## src/rtl/tdm_demux1to4.sv

```systemverilog
// Serial-to-4-slot TDM demultiplexer: collects four beats into a shadow
// register and presents them as one frame with ready/valid handoff.
module tdm_demux1to4 #(
  parameter int unsigned TIMEOUT = 16
) (
  input  logic       clk,
  input  logic       rst,
  input  logic       din,
  input  logic       din_valid,
  input  logic       frame_start,
  output logic [3:0] out,
  output logic       out_valid,
  input  logic       out_ready,
  output logic [1:0] slot,
  output logic       sync_err,
  output logic       overrun,
  output logic       timeout_err
);

  typedef enum logic {IDLE, RUN} state_t;

  state_t     state, state_d;
  logic [1:0] slot_d;
  logic [3:0] shadow, shadow_d;
  logic [7:0] cnt, cnt_d;
  logic [3:0] out_d;
  logic       out_valid_d, sync_err_d, overrun_d, timeout_err_d;

  always_ff @(posedge clk or posedge rst) begin
    if (rst) begin
      state       <= IDLE;
      slot        <= '0;
      shadow      <= '0;
      cnt         <= '0;
      out         <= '0;
      out_valid   <= 1'b0;
      sync_err    <= 1'b0;
      overrun     <= 1'b0;
      timeout_err <= 1'b0;
    end else begin
      state       <= state_d;
      slot        <= slot_d;
      shadow      <= shadow_d;
      cnt         <= cnt_d;
      out         <= out_d;
      out_valid   <= out_valid_d;
      sync_err    <= sync_err_d;
      overrun     <= overrun_d;
      timeout_err <= timeout_err_d;
    end
  end

  always_comb begin
    state_d       = state;
    slot_d        = slot;
    shadow_d      = shadow;
    cnt_d         = cnt;
    out_d         = out;
    out_valid_d   = out_valid;
    sync_err_d    = 1'b0;
    overrun_d     = 1'b0;
    timeout_err_d = 1'b0;

    // Acceptance clears valid unless a completing frame re-sets it below.
    if (out_valid && out_ready) out_valid_d = 1'b0;

    unique case (state)
      IDLE: begin
        cnt_d = '0;
        if (din_valid && frame_start) begin
          shadow_d = {3'b000, din};
          slot_d   = 2'd1;
          state_d  = RUN;
        end
      end
      RUN: begin
        if (din_valid) begin
          cnt_d = '0;
          if (frame_start) begin
            sync_err_d = (slot != 2'd0);
            shadow_d   = {3'b000, din};
            slot_d     = 2'd1;
          end else if (slot == 2'd3) begin
            out_d       = {din, shadow[2:0]};
            out_valid_d = 1'b1;
            overrun_d   = out_valid && !out_ready;
            shadow_d    = '0;
            slot_d      = 2'd0;
            state_d     = IDLE;
          end else begin
            shadow_d[slot] = din;
            slot_d         = slot + 2'd1;
          end
        end else if (cnt == 8'(TIMEOUT - 1)) begin
          timeout_err_d = 1'b1;
          shadow_d      = '0;
          cnt_d         = '0;
          slot_d        = 2'd0;
          state_d       = IDLE;
        end else begin
          cnt_d = cnt + 8'd1;
        end
      end
      default: state_d = IDLE;
    endcase
  end

endmodule

```

## config.mk

```make
export PLATFORM = asap7
export DESIGN_NAME = tdm_demux1to4
export DESIGN_NICKNAME = d
export VERILOG_FILES = /design/src/rtl/tdm_demux1to4.sv
export SDC_FILE = /design/constraint.sdc
export NUM_CORES = 1
export LEC_CHECK = 0
export BUFFER_PORTS_ARGS = -buffer_cell BUFx3_ASAP7_75t_R
export CAP_MARGIN = 10
export CELL_PAD_IN_SITES_DETAIL_PLACEMENT = 2
export CELL_PAD_IN_SITES_GLOBAL_PLACEMENT = 2
export CORE_ASPECT_RATIO = 2
export CORE_MARGIN = 1.5
export CORE_UTILIZATION = 39
export CORNER = BC
export DETAILED_ROUTE_END_ITERATION = 6
export GPL_ROUTABILITY_DRIVEN = 0
export MAX_ROUTING_LAYER = M5
export PLACE_DENSITY_LB_ADDON = 0.2
export SLEW_MARGIN = 20
export SYNTH_ARGS = -nofsm -noshare
export SYNTH_HDL_FRONTEND = slang
export SYNTH_SLANG_ARGS = --single-unit
export TNS_END_PERCENT = 50
```

## constraint.sdc

```tcl
# times in ps, capacitances in fF
create_clock -name clk -period 228 [get_ports clk]
set_clock_uncertainty 15 [all_clocks]
set_input_delay 45.6 -clock clk [delete_from_list [all_inputs] [get_ports clk]]
set_output_delay 45.6 -clock clk [all_outputs]
set_load 10 [all_outputs]
```

## asap7_excerpts/config.mk

```make
# Excerpt of asap7/config.mk
# A value set with ?= is a default, which the design's own settings replace.
export DONT_USE_CELLS          = *x1p*_ASAP7* *xp*_ASAP7*
export DONT_USE_CELLS          += SDF* ICG*
export IO_PLACER_H             ?= M4
export IO_PLACER_V             ?= M5
export PLACE_DENSITY ?= 0.60
export MIN_ROUTING_LAYER       ?= M2
export MIN_CLK_ROUTING_LAYER   ?= M4
export MAX_ROUTING_LAYER       ?= M7
```

## asap7_excerpts/tech.lef

```lef
# Excerpt of asap7/lef/asap7_tech_1x_201209.lef
LAYER M2
  TYPE ROUTING ;
  DIRECTION HORIZONTAL ;
  WIDTH 0.018 ;
  PITCH 0.045 0.036 ;
END M2
LAYER M3
  TYPE ROUTING ;
  DIRECTION VERTICAL ;
  PITCH 0.036 ;
  WIDTH 0.018 ;
END M3
LAYER M4
  TYPE ROUTING ;
  DIRECTION HORIZONTAL ;
  PITCH 0.048 ;
  WIDTH 0.024 ;
END M4
LAYER M5
  TYPE ROUTING ;
  DIRECTION VERTICAL ;
  PITCH 0.048 ;
  WIDTH 0.024 ;
END M5
LAYER M6
  TYPE ROUTING ;
  DIRECTION HORIZONTAL ;
  PITCH 0.064 ;
  WIDTH 0.032 ;
END M6
LAYER M7
  TYPE ROUTING ;
  DIRECTION VERTICAL ;
  PITCH 0.064 ;
  WIDTH 0.032 ;
  TYPE ROUTING ;
  DIRECTION VERTICAL ;
END M7
# Excerpt of asap7/lef/asap7sc7p5t_28_R_1x_220121a.lef
SITE asap7sc7p5t
  CLASS CORE ;
  SIZE 0.054 BY 0.270 ;
END asap7sc7p5t
```

## asap7_excerpts/setRC.tcl

```tcl
# Excerpt of asap7/setRC.tcl
# kohm/um and fF/um, for estimates until the routed wires are extracted.
set_layer_rc -layer M2 -resistance 4.62311E-02 -capacitance 1.84542E-01
set_layer_rc -layer M3 -resistance 3.63251E-02 -capacitance 1.53955E-01
set_layer_rc -layer M4 -resistance 2.03083E-02 -capacitance 1.89434E-01
set_layer_rc -layer M5 -resistance 1.93005E-02 -capacitance 1.71593E-01
set_layer_rc -layer M6 -resistance 1.18619E-02 -capacitance 1.76146E-01
set_layer_rc -layer M7 -resistance 1.25311E-02 -capacitance 1.47030E-01
set_wire_rc -signal -resistance 3.23151E-02 -capacitance 1.73323E-01
set_wire_rc -clock -resistance 5.13971E-02 -capacitance 1.44549E-01
```

## asap7_excerpts/cells.lib

```liberty
/* An excerpt, not the whole library; the values are those that the flow read. Cells: for some kinds
   of gate, the type with the most instances after synthesis of run 1. Some cells of the worst setup
   path after synthesis of run 1 are included. Delay tables are given for some arcs of that path,
   cut to the rows and columns near its slews and loads. The other tables are samples, cut to their
   first index points. All files have the units and conditions of the first. Other cells, attributes
   and tables are omitted. */
/* asap7/lib/NLDM/asap7sc7p5t_INVBUF_RVT_FF_nldm_220122.lib.gz */
library (asap7sc7p5t_INVBUF_RVT_FF_nldm_211120) {
  delay_model : table_lookup;
  capacitive_load_unit (1,ff);
  leakage_power_unit : "1pW";
  time_unit : "1ps";
  voltage_unit : "1V";
  nom_temperature : 0;
  nom_voltage : 0.77;
  operating_conditions (PVT_0P77V_0C) {
    process : 1;
    temperature : 0;
    voltage : 0.77;
  }
  cell (INVx1_ASAP7_75t_R) {
    area : 0.04374;
    leakage_power () {
      value : 32.6162;
    }
    pin (Y) {
      direction : output;
      function : "!A";
      max_capacitance : 46.08;
    }
    pin (A) {
      direction : input;
      capacitance : 0.683716;
      rise_capacitance : 0.683678;
      fall_capacitance : 0.683716;
    }
  }
}
/* asap7/lib/NLDM/asap7sc7p5t_OA_RVT_FF_nldm_211120.lib.gz */
library (asap7sc7p5t_OA_RVT_FF_nldm_211120) {
  cell (OA21x2_ASAP7_75t_R) {
    area : 0.10206;
    leakage_power () {
      value : 118.393;
    }
    pin (Y) {
      direction : output;
      function : "(A1 * B) + (A2 * B)";
      max_capacitance : 92.16;
    }
    pin (A1) {
      direction : input;
      capacitance : 0.618357;
      rise_capacitance : 0.61012;
      fall_capacitance : 0.618357;
    }
    pin (A2) {
      direction : input;
      capacitance : 0.64849;
      rise_capacitance : 0.64849;
      fall_capacitance : 0.648421;
    }
    pin (B) {
      direction : input;
      capacitance : 0.636321;
      rise_capacitance : 0.636321;
      fall_capacitance : 0.629252;
    }
  }
}
/* asap7/lib/NLDM/asap7sc7p5t_SIMPLE_RVT_FF_nldm_211120.lib.gz */
library (asap7sc7p5t_SIMPLE_RVT_FF_nldm_250407) {
  lu_table_template (delay_template_7x7) {
    variable_1 : input_net_transition;
    variable_2 : total_output_net_capacitance;
  }
  cell (AND2x2_ASAP7_75t_R) {
    area : 0.08748;
    pin (Y) {
      direction : output;
      function : "(A * B)";
      max_capacitance : 92.16;
      timing () {
        related_pin : "B";
        timing_sense : positive_unate;
        timing_type : combinational;
        cell_rise (delay_template_7x7) {
          index_1 ("5, 10");
          index_2 ("1.44, 2.88");
          values ( \
            "14.5526, 17.064", \
            "16.0074, 18.5079" \
          );
        }
      }
    }
    pin (A) {
      direction : input;
      capacitance : 0.565527;
      rise_capacitance : 0.565527;
      fall_capacitance : 0.554236;
    }
    pin (B) {
      direction : input;
      capacitance : 0.577011;
      rise_capacitance : 0.576139;
      fall_capacitance : 0.577011;
    }
  }
  cell (AND3x1_ASAP7_75t_R) {
    area : 0.08748;
    cell_leakage_power : 64.4823;
    leakage_power () {
      value : 64.4823;
    }
    pin (Y) {
      direction : output;
      function : "(A * B * C)";
      max_capacitance : 46.08;
    }
    pin (A) {
      direction : input;
      capacitance : 0.653322;
      rise_capacitance : 0.652422;
      fall_capacitance : 0.653322;
    }
    pin (B) {
      direction : input;
      capacitance : 0.612447;
      rise_capacitance : 0.612447;
      fall_capacitance : 0.601276;
    }
    pin (C) {
      direction : input;
      capacitance : 0.645417;
      rise_capacitance : 0.645417;
      fall_capacitance : 0.633478;
    }
  }
  cell (NAND2x1_ASAP7_75t_R) {
    area : 0.08748;
    cell_leakage_power : 73.0228;
    leakage_power () {
      value : 73.0228;
    }
    pin (Y) {
      direction : output;
      function : "(!A) + (!B)";
      max_capacitance : 46.08;
    }
    pin (A) {
      direction : input;
      capacitance : 1.07898;
      rise_capacitance : 1.07898;
      fall_capacitance : 1.04531;
    }
    pin (B) {
      direction : input;
      capacitance : 1.08055;
      rise_capacitance : 1.07894;
      fall_capacitance : 1.08055;
    }
  }
  cell (OR4x2_ASAP7_75t_R) {
    area : 0.11664;
    pin (Y) {
      direction : output;
      function : "(A) + (B) + (C) + (D)";
      max_capacitance : 92.16;
      timing () {
        related_pin : "A";
        timing_sense : positive_unate;
        timing_type : combinational;
        cell_fall (delay_template_7x7) {
          index_1 ("20, 40, 80");
          index_2 ("2.88, 5.76, 11.52");
          values ( \
            "34.8224, 40.0703, 48.6542", \
            "40.4556, 45.665, 54.2559", \
            "49.3401, 54.6352, 63.3856" \
          );
        }
      }
    }
    pin (A) {
      direction : input;
      capacitance : 0.656953;
      rise_capacitance : 0.656953;
      fall_capacitance : 0.655805;
    }
    pin (B) {
      direction : input;
      capacitance : 0.61397;
      rise_capacitance : 0.602273;
      fall_capacitance : 0.61397;
    }
    pin (C) {
      direction : input;
      capacitance : 0.611683;
      rise_capacitance : 0.599487;
      fall_capacitance : 0.611683;
    }
    pin (D) {
      direction : input;
      capacitance : 0.629715;
      rise_capacitance : 0.616013;
      fall_capacitance : 0.629715;
    }
  }
  cell (XOR2x2_ASAP7_75t_R) {
    area : 0.16038;
    pin (Y) {
      direction : output;
      function : "(A * !B) + (!A * B)";
      max_capacitance : 92.16;
      timing () {
        related_pin : "B";
        timing_sense : non_unate;
        timing_type : combinational;
        cell_rise (delay_template_7x7) {
          index_1 ("5, 10, 20, 40");
          index_2 ("1.44, 2.88");
          values ( \
            "23.7563, 26.3745", \
            "25.3921, 28.0178", \
            "28.3523, 30.9757", \
            "32.7811, 35.3928" \
          );
        }
      }
    }
    pin (A) {
      direction : input;
      capacitance : 0.995826;
      rise_capacitance : 0.918719;
      fall_capacitance : 0.995826;
    }
    pin (B) {
      direction : input;
      capacitance : 1.08174;
      rise_capacitance : 1.08174;
      fall_capacitance : 1.0752;
    }
  }
}
/* asap7/lib/NLDM/asap7sc7p5t_SEQ_RVT_FF_nldm_220123.lib */
library (asap7sc7p5t_SEQ_RVT_FF_nldm_220123) {
  lu_table_template (delay_template_7x7) {
    variable_1 : input_net_transition;
    variable_2 : total_output_net_capacitance;
  }
  power_lut_template (passive_power_template_7x1) {
    variable_1 : input_transition_time;
  }
  cell (DFFASRHQNx1_ASAP7_75t_R) {
    area : 0.37908;
    leakage_power () {
      value : 190.671;
    }
    pin (QN) {
      direction : output;
      function : "IQN";
      max_capacitance : 46.08;
      timing () {
        related_pin : "CLK";
        timing_sense : non_unate;
        timing_type : rising_edge;
        cell_fall (delay_template_7x7) {
          index_1 ("5, 10");
          index_2 ("2.88, 5.76, 11.52");
          values ( \
            "46.7566, 56.3899, 71.9257", \
            "48.2945, 57.9249, 73.4601" \
          );
        }
      }
    }
    pin (CLK) {
      direction : input;
      capacitance : 0.503152;
      rise_capacitance : 0.503152;
      fall_capacitance : 0.502958;
      internal_power () {
        when : "(!D * !RESETN * !SETN * !QN)";
        rise_power (passive_power_template_7x1) {
          index_1 ("5, 10");
          values ( \
            "0.3345, 0.32966" \
          );
        }
      }
    }
    pin (D) {
      direction : input;
      capacitance : 0.623429;
      rise_capacitance : 0.623429;
      fall_capacitance : 0.620511;
    }
    pin (RESETN) {
      direction : input;
      capacitance : 0.802909;
      rise_capacitance : 0.802909;
      fall_capacitance : 0.800303;
    }
    pin (SETN) {
      direction : input;
      capacitance : 1.16446;
      rise_capacitance : 1.16211;
      fall_capacitance : 1.16446;
    }
    ff (IQN,IQNN) {
      clear : "!SETN";
      clocked_on : "CLK";
      next_state : "!D";
      preset : "!RESETN";
    }
  }
}
```

* Word level (Yosys, flattened, before mapping)
Cells that the tools add are included.
** Operators by class
- Reduce and logical (&&, ||, !) cells :: 8
- Equality and inequality tests :: 4
- Muxes and demuxes :: 39
- Bitwise logic cells :: 2
- Magnitude comparators :: 2
- $add $sub $neg :: 2
** Operators by type and width (count)
- $mux 1 :: 21
- $mux 4 :: 5
- $mux 8 :: 2
- $pmux 8 s2 :: 1
- $mux 2 :: 5
- $add 8x1->8 const B :: 1
- $eq 8x4->1 const B :: 1
- $pmux 4 s2 :: 1
- $bwmux 4 :: 1
- $logic_and 1x1->1 :: 4
- $pmux 2 s2 :: 1
- $reduce_and 4->1 :: 1
- $lt 2x3->1 const B :: 1
- $ne 3x2->1 const B :: 1
- $add 2x1->2 const B :: 1
- $demux 1 s2 :: 1
- $eq 2x2->1 const B :: 1
- $ge 2x1->1 const B :: 1
- $ne 2x2->1 const B :: 1
- $not 1->1 :: 2
- $pmux 1 s2 :: 1
- $reduce_and 2->1 :: 1
- $reduce_bool 2->1 :: 1
- $logic_not 1->1 :: 1
** Storage, ports and cells
- Word-level logic and storage cells :: 66
- Output and inout bits :: 10
- Register bits :: 23

* Longest topological paths before layout
Gate-level depths: netlist of run 1.
- Depth in word-level cells :: 9
- Depth in mapped cells :: 5
- Mapped depth without buffers :: 4

* Least setup slack after synthesis of run 1
No wires, ideal clock.
- Kind :: register to register
- Start point :: register cnt[0]
- End point :: register cnt[7]
- Library setup time :: 14.7 ps
- Data arrival time :: 165.2 ps
- Period minus slack after synthesis :: 194.8 ps
- Stages on the path, launching flop included :: 5
- Slack :: 33.2 ps
- Buffers on the path :: 0
- Cell sequence :: DFFASRHQNx1 OR4x2 OR4x2 XOR2x2 AND2x2
** On the way
- Longest elaborated chain between the ends :: 4
- Elaborated cells between the ends (all ways) :: 5
- Classes of those cells :: 1 x add/sub; 1 x eq/ne; 3 x mux
** Ends and longest elaborated chain
- from (decl) :: line 25 : logic [7:0] cnt, cnt_d;
- from (signal assigned) :: line 44 : cnt <= cnt_d;
- $add 8x1->8 / $eq 8x4->1 (equally long branches) :: line 101, 94
- $mux 8 * :: line 94 : end else if (cnt == 8'(TIMEOUT - 1)) begin
- $mux 8 * :: line 77 : if (din_valid) begin
- $pmux 8 s2 * :: line 67 : unique case (state)
- net cnt_d[7] :: line 25
The timed path passes the listed nets; every way through them passes the cells marked *.
A chain may end at the register's enable or synchronous reset.

* Final worst setup path of run 1
Same ends and word-level chain as after synthesis.

* Use of the excerpt's cells after synthesis of run 1
** Cells by type
- DFFASRHQNx1 :: count 22, area 8.340 um^2
- INVx1 :: count 21, area 0.919 um^2
- NAND2x1 :: count 10, area 0.875 um^2
- OA21x2 :: count 6, area 0.612 um^2
- AND3x1 :: count 6, area 0.525 um^2
- AND2x2 :: count 5, area 0.437 um^2
- OR4x2 :: count 3, area 0.350 um^2
- XOR2x2 :: count 2, area 0.321 um^2
- other types (20) :: count 32, area 3.776 um^2
- all cells :: count 107, area 16.155 um^2

* Cell delays on the worst setup path before layout of run 1
No wires, ideal clock.
** Start of the path
- Kind :: register to register
- Launch clock arrival :: 0.0 ps
** Arcs
- DFFASRHQNx1 :: timing arc CLK -> QN, transitions rise -> fall, input slew 0.0 ps, fanout 5, output load 4.08 fF, arc delay 49.2 ps, output arrival 49.2 ps
- OR4x2 :: timing arc A -> Y, transitions fall -> fall, input slew 32.5 ps, fanout 6, output load 5.35 fF, arc delay 42.8 ps, output arrival 92.1 ps
- OR4x2 :: timing arc D -> Y, transitions fall -> fall, input slew 22.4 ps, fanout 2, output load 1.71 fF, arc delay 34.8 ps, output arrival 126.9 ps
- XOR2x2 :: timing arc B -> Y, transitions fall -> rise, input slew 12.9 ps, fanout 1, output load 0.58 fF, arc delay 24.7 ps, output arrival 151.6 ps
- AND2x2 :: timing arc B -> Y, transitions rise -> rise, input slew 6.6 ps, fanout 1, output load 0.62 fF, arc delay 13.6 ps, output arrival 165.2 ps
** At the end point
- Data arrival time :: 165.2 ps
- Required time :: 198.3 ps
- Slack :: 33.2 ps

==> results.py, run 1 <==
metrics = {
    "pwr": {
        "power.leakage_nw": 9.21,
        "ir_worst_vdd_v": 0.00602,
        "p_per_area_mw_per_mm2": 21000,
    },
    "grt": {
        "grt.total_usage_pct": 5.78,
        "grt_max_degree": 23,
        "grt_pass1_vias": 1129,
        "overflow": 0,
        "grt_pass1_wl_um": 528,
    },
    "worst_setup_path": {
        "worstSetupPathType": "register to register",
        "reg2reg_slack_ps": 25,
        "worstPathArrival_ps": 214,
        "ff2ff_path_depth": 4,
        "critPathMaxFanout": 6,
        "startpoint_type": "register",
        "crit_required_ps": 239,
        "end_kind": "register",
    },
    "drt": {
        "via_per_inst": 5.14,
        "ant_nets": 0,
        "vias": 1101,
        "wl_m3_um": 189,
        "m2Wirelength_um": 113,
        "drc": 0,
        "routed_wl_um": 326,
        "drt_iter0_markers": 35,
        "first_pass_iters": 4,
        "wl_m4_um": 13,
        "wl_per_cell_um": 1.52,
    },
    "synth": {
        "yosys.area_share.simple_pct": 20.5,
        "syn_area_per_cell_um2": 0.151,
        "synth.distinct_cells": 28,
        "netlist_area_um2": 16.2,
        "syn_inst": 107,
        "ys_ff_latch": 22,
        "synthAdderAreaFrac_pct": 0,
        "synthXorXnorAreaFrac_pct": 3.97,
        "yosysWarnings": 1,
        "synth_comb_area_leader": "simple AND/OR/NAND/NOR gates",
        "synth-seq-area-share_pct": 51.6,
        "synth-compound-area-share_pct": 15.6,
    },
    "hold_path": {
        "min_path_cells": 2,
        "worstHoldPathType": "input port to register",
    },
    "final_layout": {
        "diodes": 0,
        "stdcell_area_um2": 20.6,
        "fin_nets": 156,
        "layout.cells.non_filler": 214,
        "fin_util_pct": 50.9,
        "layout-drive-gt1-share_pct": 31.8,
        "syn2layout_area_growth_pct": 27.3,
    },
    "timing": {
        "finalHoldViolCount": 0,
        "fin_crit_ps": 203,
        "maxSlewViolCount": 0,
        "setup_violations": 0,
        "worst_pin_slew_ps": 133,
        "worst_slack_ps": 24.5,
        "max_clock_freq_mhz": 4910,
        "slew_headroom_pct": 58.3,
        "tns_ps": 0,
        "finalCritPeriodShare_pct": 89.2,
        "rsz0062_at_grt": "no",
    },
    "run_status": {
        "run_status": "completed",
    },
    "cts": {
        "cts_max_path_buffers": 2,
        "clock_latency_ps": 35,
        "clock-sinks": 22,
        "cts_made_buffers": 3,
        "cts-root-buf": "BUFx2",
        "ctsHtreeMaxLevel": 1,
        "cts.clk_slew.worst_paths_ps": 27,
        "cts_tree": "done",
    },
    "placed_design": {
        "io_buffers": 15,
        "place_hpwl_um": 264,
        "pre_cts_ws_ps": 26.3,
        "dp_cells": 210,
        "post_dp_cell_area_um2": 20.3,
    },
    "die": {
        "boundaryPins": 16,
        "core-area_um2": 40.4,
        "die_area_um2": 91.4,
        "die_w_um": 7.55,
        "chipHeight_um": 12.1,
        "start_util_pct": 40.0,
        "rows": 33,
    },
    "flow_run": {
        "max_cap_violations": 0,
    },
}
cell families after synthesis:
kind of cell,after synthesis
xor gates and xnor gates,4
and+or+nand+nor,34
other,1
DFF,22
AOI/OAI and AO/OA,22
buffers and inverters,24
layout by cell type (no fill, tap or decap), drive strengths merged:
cell type	netlist	layout
BUF	3	23
DFFASRHQN	22	22
TIEHI	1	22
INV	21	21
NAND2	10	10
OA21	6	6
AND3	6	6
AND2	5	5
OR3	5	5
OAI21	4	4
OR4	3	3
AOI21	3	3
AO32	3	3
XNOR2	2	2
AO21	2	2
XOR2	2	2
AND4	2	2
OR5	1	1
NOR3	1	1
OAI22	1	1
OA222	1	1
NOR2	1	1
AO22	1	1
OA211	1	1
area by class of cell:
class | instances | area [um2]
inverter | 21 | 0.919
fill | 289 | 19.8
sequential | 22 | 8.34
tie | 22 | 0.962
timing repair buffer | 20 | 1.74
multi-input combinational | 60 | 6.47
clock buffer | 3 | 0.219
tap | 66 | 1.92
sequential cells by signal (all words and copies together) (netlist names):
name,flops
slot,2
overrun,1
sync_err,1
state,1
out,4
shadow,3
timeout_err,1
out_valid,1
cnt,8
layer usage:
| metal | global-route usage [%] | share of wire, % | vias up |
|---|---|---|---|
| M6 | - | 0 | 0 |
| M5 | 1.58 | 3.1 | 0 |
| M4 | 1.16 | 4.0 | 12 |
| M2 | 8.18 | 35 | 639 |
| M7 | - | 0 | - |
| M3 | 10.3 | 58 | 35 |
| M1 | - | - | 415 |
worst max-delay path, cell delays in order (launching register included):
cell and delay (ps):
DFFASRHQNx1 58, OR4x2 45, OR4x2 36, XOR2x2 25, AND2x2 14
power breakdown:
group	switching, W	leakage, nW	internal, W
logic	0.000122	6.68	0.0000827
registers	0.0000208	2.40	0.000144
clock network	0.0000433	0.130	0.0000181
synth_stat cells:
cell	instances	area [um2]
OR5x1	1	0.117
AND3x1	6	0.525
XNOR2x2	2	0.321
DFFASRHQNx1	22	8.34
AND4x1	1	0.102
NOR3x1	1	0.160
NAND2x1	10	0.875
OR3x2	1	0.102
NOR2x1	1	0.0875
INVx1	21	0.919
OA222x2	1	0.175
AO22x1	1	0.131
AND2x2	5	0.437
AOI21x1	3	0.350
AND4x2	1	0.117
BUFx6f	2	0.292
OAI21x1	4	0.467
OR4x2	3	0.350
TIEHIx1	1	0.0437
AO21x1	2	0.175
OA21x2	6	0.612
OR3x1	2	0.175
BUFx3	1	0.0875
OAI22x1	1	0.146
OR3x4	2	0.262
XOR2x2	2	0.321
OA211x2	1	0.117
AO32x1	3	0.350
final timing paths:
path	from	endpoint
max reg2reg	cnt[0]$_DFF_PP0_	cnt[7]$_DFF_PP0_
max in group asynchronous	rst	out[3]$_DFFE_PP0P_
min	din	shadow[1]$_DFFE_PP0P_
max	cnt[0]$_DFF_PP0_	cnt[7]$_DFF_PP0_
min reg2reg	out_valid$_DFF_PP0_	out_valid$_DFF_PP0_
min in group asynchronous	rst	cnt[2]$_DFF_PP0_
metrics by stage:
stage	power, W	hold slack [ps]
after floorplan	0.000328	23.0
after global placement	0.000371	24.4
after detailed placement	0.000375	26.5
after CTS	0.000434	9.49
after global routing	0.000443	8.90
final	0.000432	9.79
repair_timing:
| action | in CTS | in global routing |
|---|---|---|
| hold buffers | 1 | 0 |
| hold endpoints to repair | 1 | 0 |
| setup buffers | 0 | 0 |
| gates resized for setup | 0 | 0 |
Note: power is estimated with default switching activity, not from simulation.
==> run 2, diff against run 1 <==
- MAX_ROUTING_LAYER: M5 -> not set
==> run 2 against run 1 <==
Hold slack lost 0.77 ps; highest routed layer unchanged; combinational power rose by 2%; fmax shrank 0.23%; sequential cell count unchanged.
==> results.py, run 2 (synthesis gave the netlist of run 1 again) <==
metrics = {
    "die": {
        "die_w_um": 7.55,
        "core-area_um2": 40.4,
        "rows": 33,
        "chipHeight_um": 12.1,
        "start_util_pct": 40.0,
        "boundaryPins": 16,
        "die_area_um2": 91.4,
    },
    "cts": {
        "clock-sinks": 22,
        "cts.clk_slew.worst_paths_ps": 28,
        "hold_buffers": 1,
        "cts_max_path_buffers": 2,
        "cts_resized": 0,
        "cts_made_buffers": 3,
        "cts_setup_buffers": 0,
        "cts-root-buf": "BUFx2",
        "ctsHtreeMaxLevel": 1,
        "clock_latency_ps": 36,
        "cts_tree": "done",
    },
    "timing": {
        "max_clock_freq_mhz": 4900,
        "slew_headroom_pct": 57.7,
        "tns_ps": 0,
        "worst_pin_slew_ps": 135,
        "fin_crit_ps": 204,
        "finalHoldViolCount": 0,
        "setup_violations": 0,
        "maxSlewViolCount": 0,
        "finalCritPeriodShare_pct": 89.5,
        "worst_slack_ps": 24.0,
        "rsz0062_at_grt": "no",
    },
    "drt": {
        "wl_m4_um": 10,
        "via_per_inst": 5.14,
        "routed_wl_um": 341,
        "m2Wirelength_um": 118,
        "drt_iter0_markers": 17,
        "ant_nets": 0,
        "first_pass_iters": 2,
        "wl_m3_um": 205,
        "wl_per_cell_um": 1.58,
        "vias": 1110,
        "drc": 0,
    },
    "grt": {
        "grt_pass1_wl_um": 553,
        "grt.total_usage_pct": 4.69,
        "grt_max_degree": 23,
        "grt_pass1_vias": 1161,
        "overflow": 0,
    },
    "worst_setup_path": {
        "worstSetupPathType": "register to output pin",
        "worstPathArrival_ps": 143,
        "critPathMaxFanout": 6,
        "timing.rr.start": "cnt[1]$_DFF_PP0_",
        "path_delay_family": "buffers and inverters",
        "cp_common_cell": "BUFx3",
        "cp_slowest_cell": "DFFASRHQNx1",
        "ff2ff_path_depth": 4,
        "path_depth": 3,
        "startpoint_type": "register",
        "reg2reg_to": "cnt[7]$_DFF_PP0_",
        "crit_path_end": "slot[1]",
        "crit_required_ps": 167,
        "path_buf_inv": 3,
        "cp_cell_sequence": "BUFx3 > INVx1 > BUFx3",
        "max_stage_delay_ps": 48,
        "reg2reg_slack_ps": 26,
        "end_kind": "output pin",
        "worstSetupStartpoint": "slot[1]$_DFFE_PP0P_",
    },
    "final_layout": {
        "diodes": 0,
        "layout_common_cells": "DFFASRHQNx1, TIEHIx1, INVx1",
        "multi_input_area_um2": 6.47,
        "fin_nets": 157,
        "fillers": 290,
        "layout.cells.non_filler": 216,
        "reg_top3": "cnt: 8 flops, out: 4 flops, shadow: 3 flops",
        "regArea_um2": 8.34,
        "regMostFlops": "cnt",
        "largest_reg_flops": 8,
        "syn2layout_area_growth_pct": 28.3,
        "layout-drive-gt1-share_pct": 32.7,
    },
    "placed_design": {
        "io_buffers": 15,
        "dp_cells": 211,
        "place_hpwl_um": 283,
        "pre_cts_ws_ps": 28.5,
    },
    "hold_path": {
        "worstHoldPathType": "input port to register",
        "hp-start": "out_ready",
    },
    "flow_run": {
        "max_cap_violations": 0,
    },
    "pwr": {
        "p_per_area_mw_per_mm2": 21200,
        "power.leakage_nw": 9.34,
        "ir_worst_vdd_v": 0.00531,
    },
    "run_status": {
        "run_status": "completed",
    },
}
## run 2: worst min-delay path by stage
stage	slack, ps	to	depth (start not counted)
after global routing	7	out[3]$_DFFE_PP0P_	2
after CTS	8	out[3]$_DFFE_PP0P_	2
final	9	out_valid$_DFF_PP0_	3
after detailed placement	25	shadow[0]$_DFFE_PP0P_	1
after global placement	24	shadow[0]$_DFFE_PP0P_	1
after floorplan	23	shadow[0]$_DFFE_PP0P_	1
## run 2: where the power goes
group | internal, W | switching (W) | total, W | leakage (nW)
Sequential | 0.000144 | 0.0000202 | 0.000164 | 2.40
Combinational | 0.0000841 | 0.000124 | 0.000209 | 6.76
Clock | 0.0000205 | 0.0000464 | 0.0000669 | 0.179
## run 2: worst min-delay path, stage by stage
cell	delay, ps
BUFx2	10
BUFx3	12
OAI21x1	6
## run 2: area by class of cell
cell class	count	share of cell area [%]
tap	66	9.28
sequential	22	40.2
clock inverter	1	0.352
clock buffer	3	1.05
timing repair buffer	21	8.79
inverter	21	4.43
multi-input combinational	60	31.2
tie	22	4.64
## run 2: per-stage QoR
stage                     power (W)  area (um2)  utilization [%]  hold slack (ps)
final                      0.000440        20.7             51.3             9.02
after global routing       0.000454        20.7             51.3             7.31
after CTS                  0.000443        20.7             51.3             8.05
after detailed placement   0.000378        20.4             50.4             25.3
after global placement     0.000373        20.4             50.4             24.4
after floorplan            0.000328        17.1                -             23.0
## run 2: layer usage
layer	global-route usage [%]	vias up	part of all wire, %
M1	-	418	-
M2	8.14	647	35
M3	11.5	37	60
M4	1.12	8	2.9
M5	1.41	0	2.1
M6	0	0	0
M7	0	-	0
==> run 3, diff against run 2 <==
- CORE_UTILIZATION: 39 -> 42
- clock period: 228 -> 255 ps (I/O delays scaled with it)
==> run 3 against run 2 <==
Hold slack worse by 6.0 ps; wire length is 16% lower; die area is 4.9% lower; non-clock buffer count is 6 lower; combinational power is 19% lower; first-iteration DRC count is 53% higher; clock power is 8.4% higher; utilization is 3.0 points higher; largest power group unchanged; highest routed layer unchanged.
==> results.py, run 3 (synthesis gave the netlist of run 1 again) <==
metrics = {
    "placed_design": {
        "place_hpwl_um": 234,
        "io_buffers": 15,
        "pre_cts_ws_ps": 37.5,
    },
    "cts": {
        "cts_setup_buffers": 0,
        "cts-root-buf": "BUFx2",
        "clock_latency_ps": 35,
        "cts_tree": "done",
        "hold_buffers": 0,
        "cts_made_buffers": 3,
        "cts_max_path_buffers": 2,
        "clock-sinks": 22,
        "ctsHtreeMaxLevel": 1,
        "cts.clk_slew.worst_paths_ps": 26,
        "cts_resized": 0,
    },
    "timing": {
        "max_clock_freq_mhz": 4730,
        "finalHoldViolCount": 0,
        "finalCritPeriodShare_pct": 82.9,
        "slew_headroom_pct": 58.7,
        "rsz0062_at_grt": "no",
        "worst_pin_slew_ps": 132,
        "maxSlewViolCount": 0,
        "worst_slack_ps": 43.5,
        "tns_ps": 0,
        "fin_crit_ps": 211,
        "setup_violations": 0,
    },
    "pwr": {
        "p_comb_share_pct": 42.8,
        "p_clk_share_pct": 18.3,
        "power_switching_w": 0.000165,
        "power.leakage_nw": 8.99,
        "seqPwrFrac_pct": 38.9,
        "p_per_area_mw_per_mm2": 19600,
        "ir_worst_vdd_v": 0.00604,
        "internal_power_w": 0.000232,
        "switching_share_pct": 41.6,
    },
    "worst_setup_path": {
        "startpoint_type": "register",
        "critPathMaxFanout": 7,
        "worstPathArrival_ps": 146,
        "worstSetupPathType": "register to output pin",
        "end_kind": "output pin",
        "crit_required_ps": 189,
    },
    "die": {
        "rows": 32,
        "core-area_um2": 37.3,
        "chipHeight_um": 11.8,
        "die_area_um2": 86.9,
        "die_w_um": 7.39,
        "start_util_pct": 43.3,
        "boundaryPins": 16,
    },
    "drt": {
        "ant_nets": 0,
        "wl_m3_um": 159,
        "via_per_inst": 4.95,
        "first_pass_iters": 4,
        "m2Wirelength_um": 101,
        "routed_wl_um": 287,
        "drc": 0,
        "drt_iter0_markers": 26,
        "vias": 1029,
        "wl_m4_um": 15,
        "wl_per_cell_um": 1.38,
    },
    "grt": {
        "use_m3_pct": 9.67,
        "grt_max_degree": 23,
        "grt_pass1_vias": 1055,
        "use_m2_pct": 8.28,
        "grt_pass1_wl_um": 476,
        "overflow": 0,
        "gr-max-usage-layer": "M3",
        "grt_use_m4_pct": 1.51,
        "grt.total_usage_pct": 4.47,
    },
    "final_layout": {
        "regMostFlops": "cnt",
        "fin_util_pct": 54.3,
        "syn2layout_area_growth_pct": 25.4,
        "layout-drive-gt1-share_pct": 29.9,
        "diodes": 0,
        "fin_nets": 151,
        "layout_common_cells": "DFFASRHQNx1, TIEHIx1, INVx1",
        "reg_top3": "cnt: 8 flops, out: 4 flops, shadow: 3 flops",
        "largest_reg_flops": 8,
    },
    "flow_run": {
        "max_cap_violations": 0,
    },
    "hold_path": {
        "worstHoldPathType": "input port to register",
    },
    "run_status": {
        "run_status": "completed",
    },
}
[run 3: worst max-delay path, cell delays in order (launching register included)]
cell and delay [ps]:
DFFASRHQNx1 61, INVx1 22, BUFx3 25
[run 3: layout make-up]
class / count / area [um2]
clock buffers: 4 / 0.394
fillers: 272 / 17.1
inverters: 21 / 0.919
multi-input cells: 60 / 6.47
flip-flops and latches: 22 / 8.34
well taps: 64 / 1.87
tie cells: 22 / 0.962
repair buffers: 15 / 1.31
[run 3: metal layers]
layer,vias to the layer above,share of wire (%)
M1,406,-
M2,580,35
M3,31,55
M4,12,5.2
M5,0,3.5
M6,0,0
M7,-,0
[run 3: final timing paths]
| check | from | to | slack (ps) | cells after the start |
|---|---|---|---|---|
| worst max register to register | cnt[0]$_DFF_PP0_ | cnt[7]$_DFF_PP0_ | 52 | 4 |
| worst min-delay path | out_ready | out_valid$_DFF_PP0_ | 3 | 2 |
| worst min register to register | shadow[0]$_DFFE_PP0P_ | shadow[0]$_DFFE_PP0P_ | 25 | 1 |
| max in group asynchronous | rst | slot[1]$_DFFE_PP0P_ | 175 | 2 |
| worst max-delay path | slot[0]$_DFFE_PP0P_ | slot[0] | 44 | 2 |
| min in group asynchronous | rst | timeout_err$_DFF_PP0_ | 28 | 2 |
[run 3: metrics by stage]
step	instances	instance area [um2]	total power, W	hold slack (ps)
2_1_floorplan	128	17.1	0.000293	23.0
3_3_place_gp	204	19.9	0.000326	24.6
3_5_place_dp	204	19.9	0.000330	24.6
4_1_cts	208	20.3	0.000401	2.32
5_1_grt	208	20.3	0.000410	1.15
6_report	208	20.3	0.000397	3.07
[run 3: power groups by stage]
stage                     registers, W  logic (W)  clock network [W]
after global routing          0.000156   0.000176          0.0000771
after CTS                     0.000155   0.000172          0.0000740
final                         0.000154   0.000170          0.0000725
after floorplan               0.000152   0.000141                  0
after detailed placement      0.000158   0.000172                  0
after global placement        0.000158   0.000169                  0
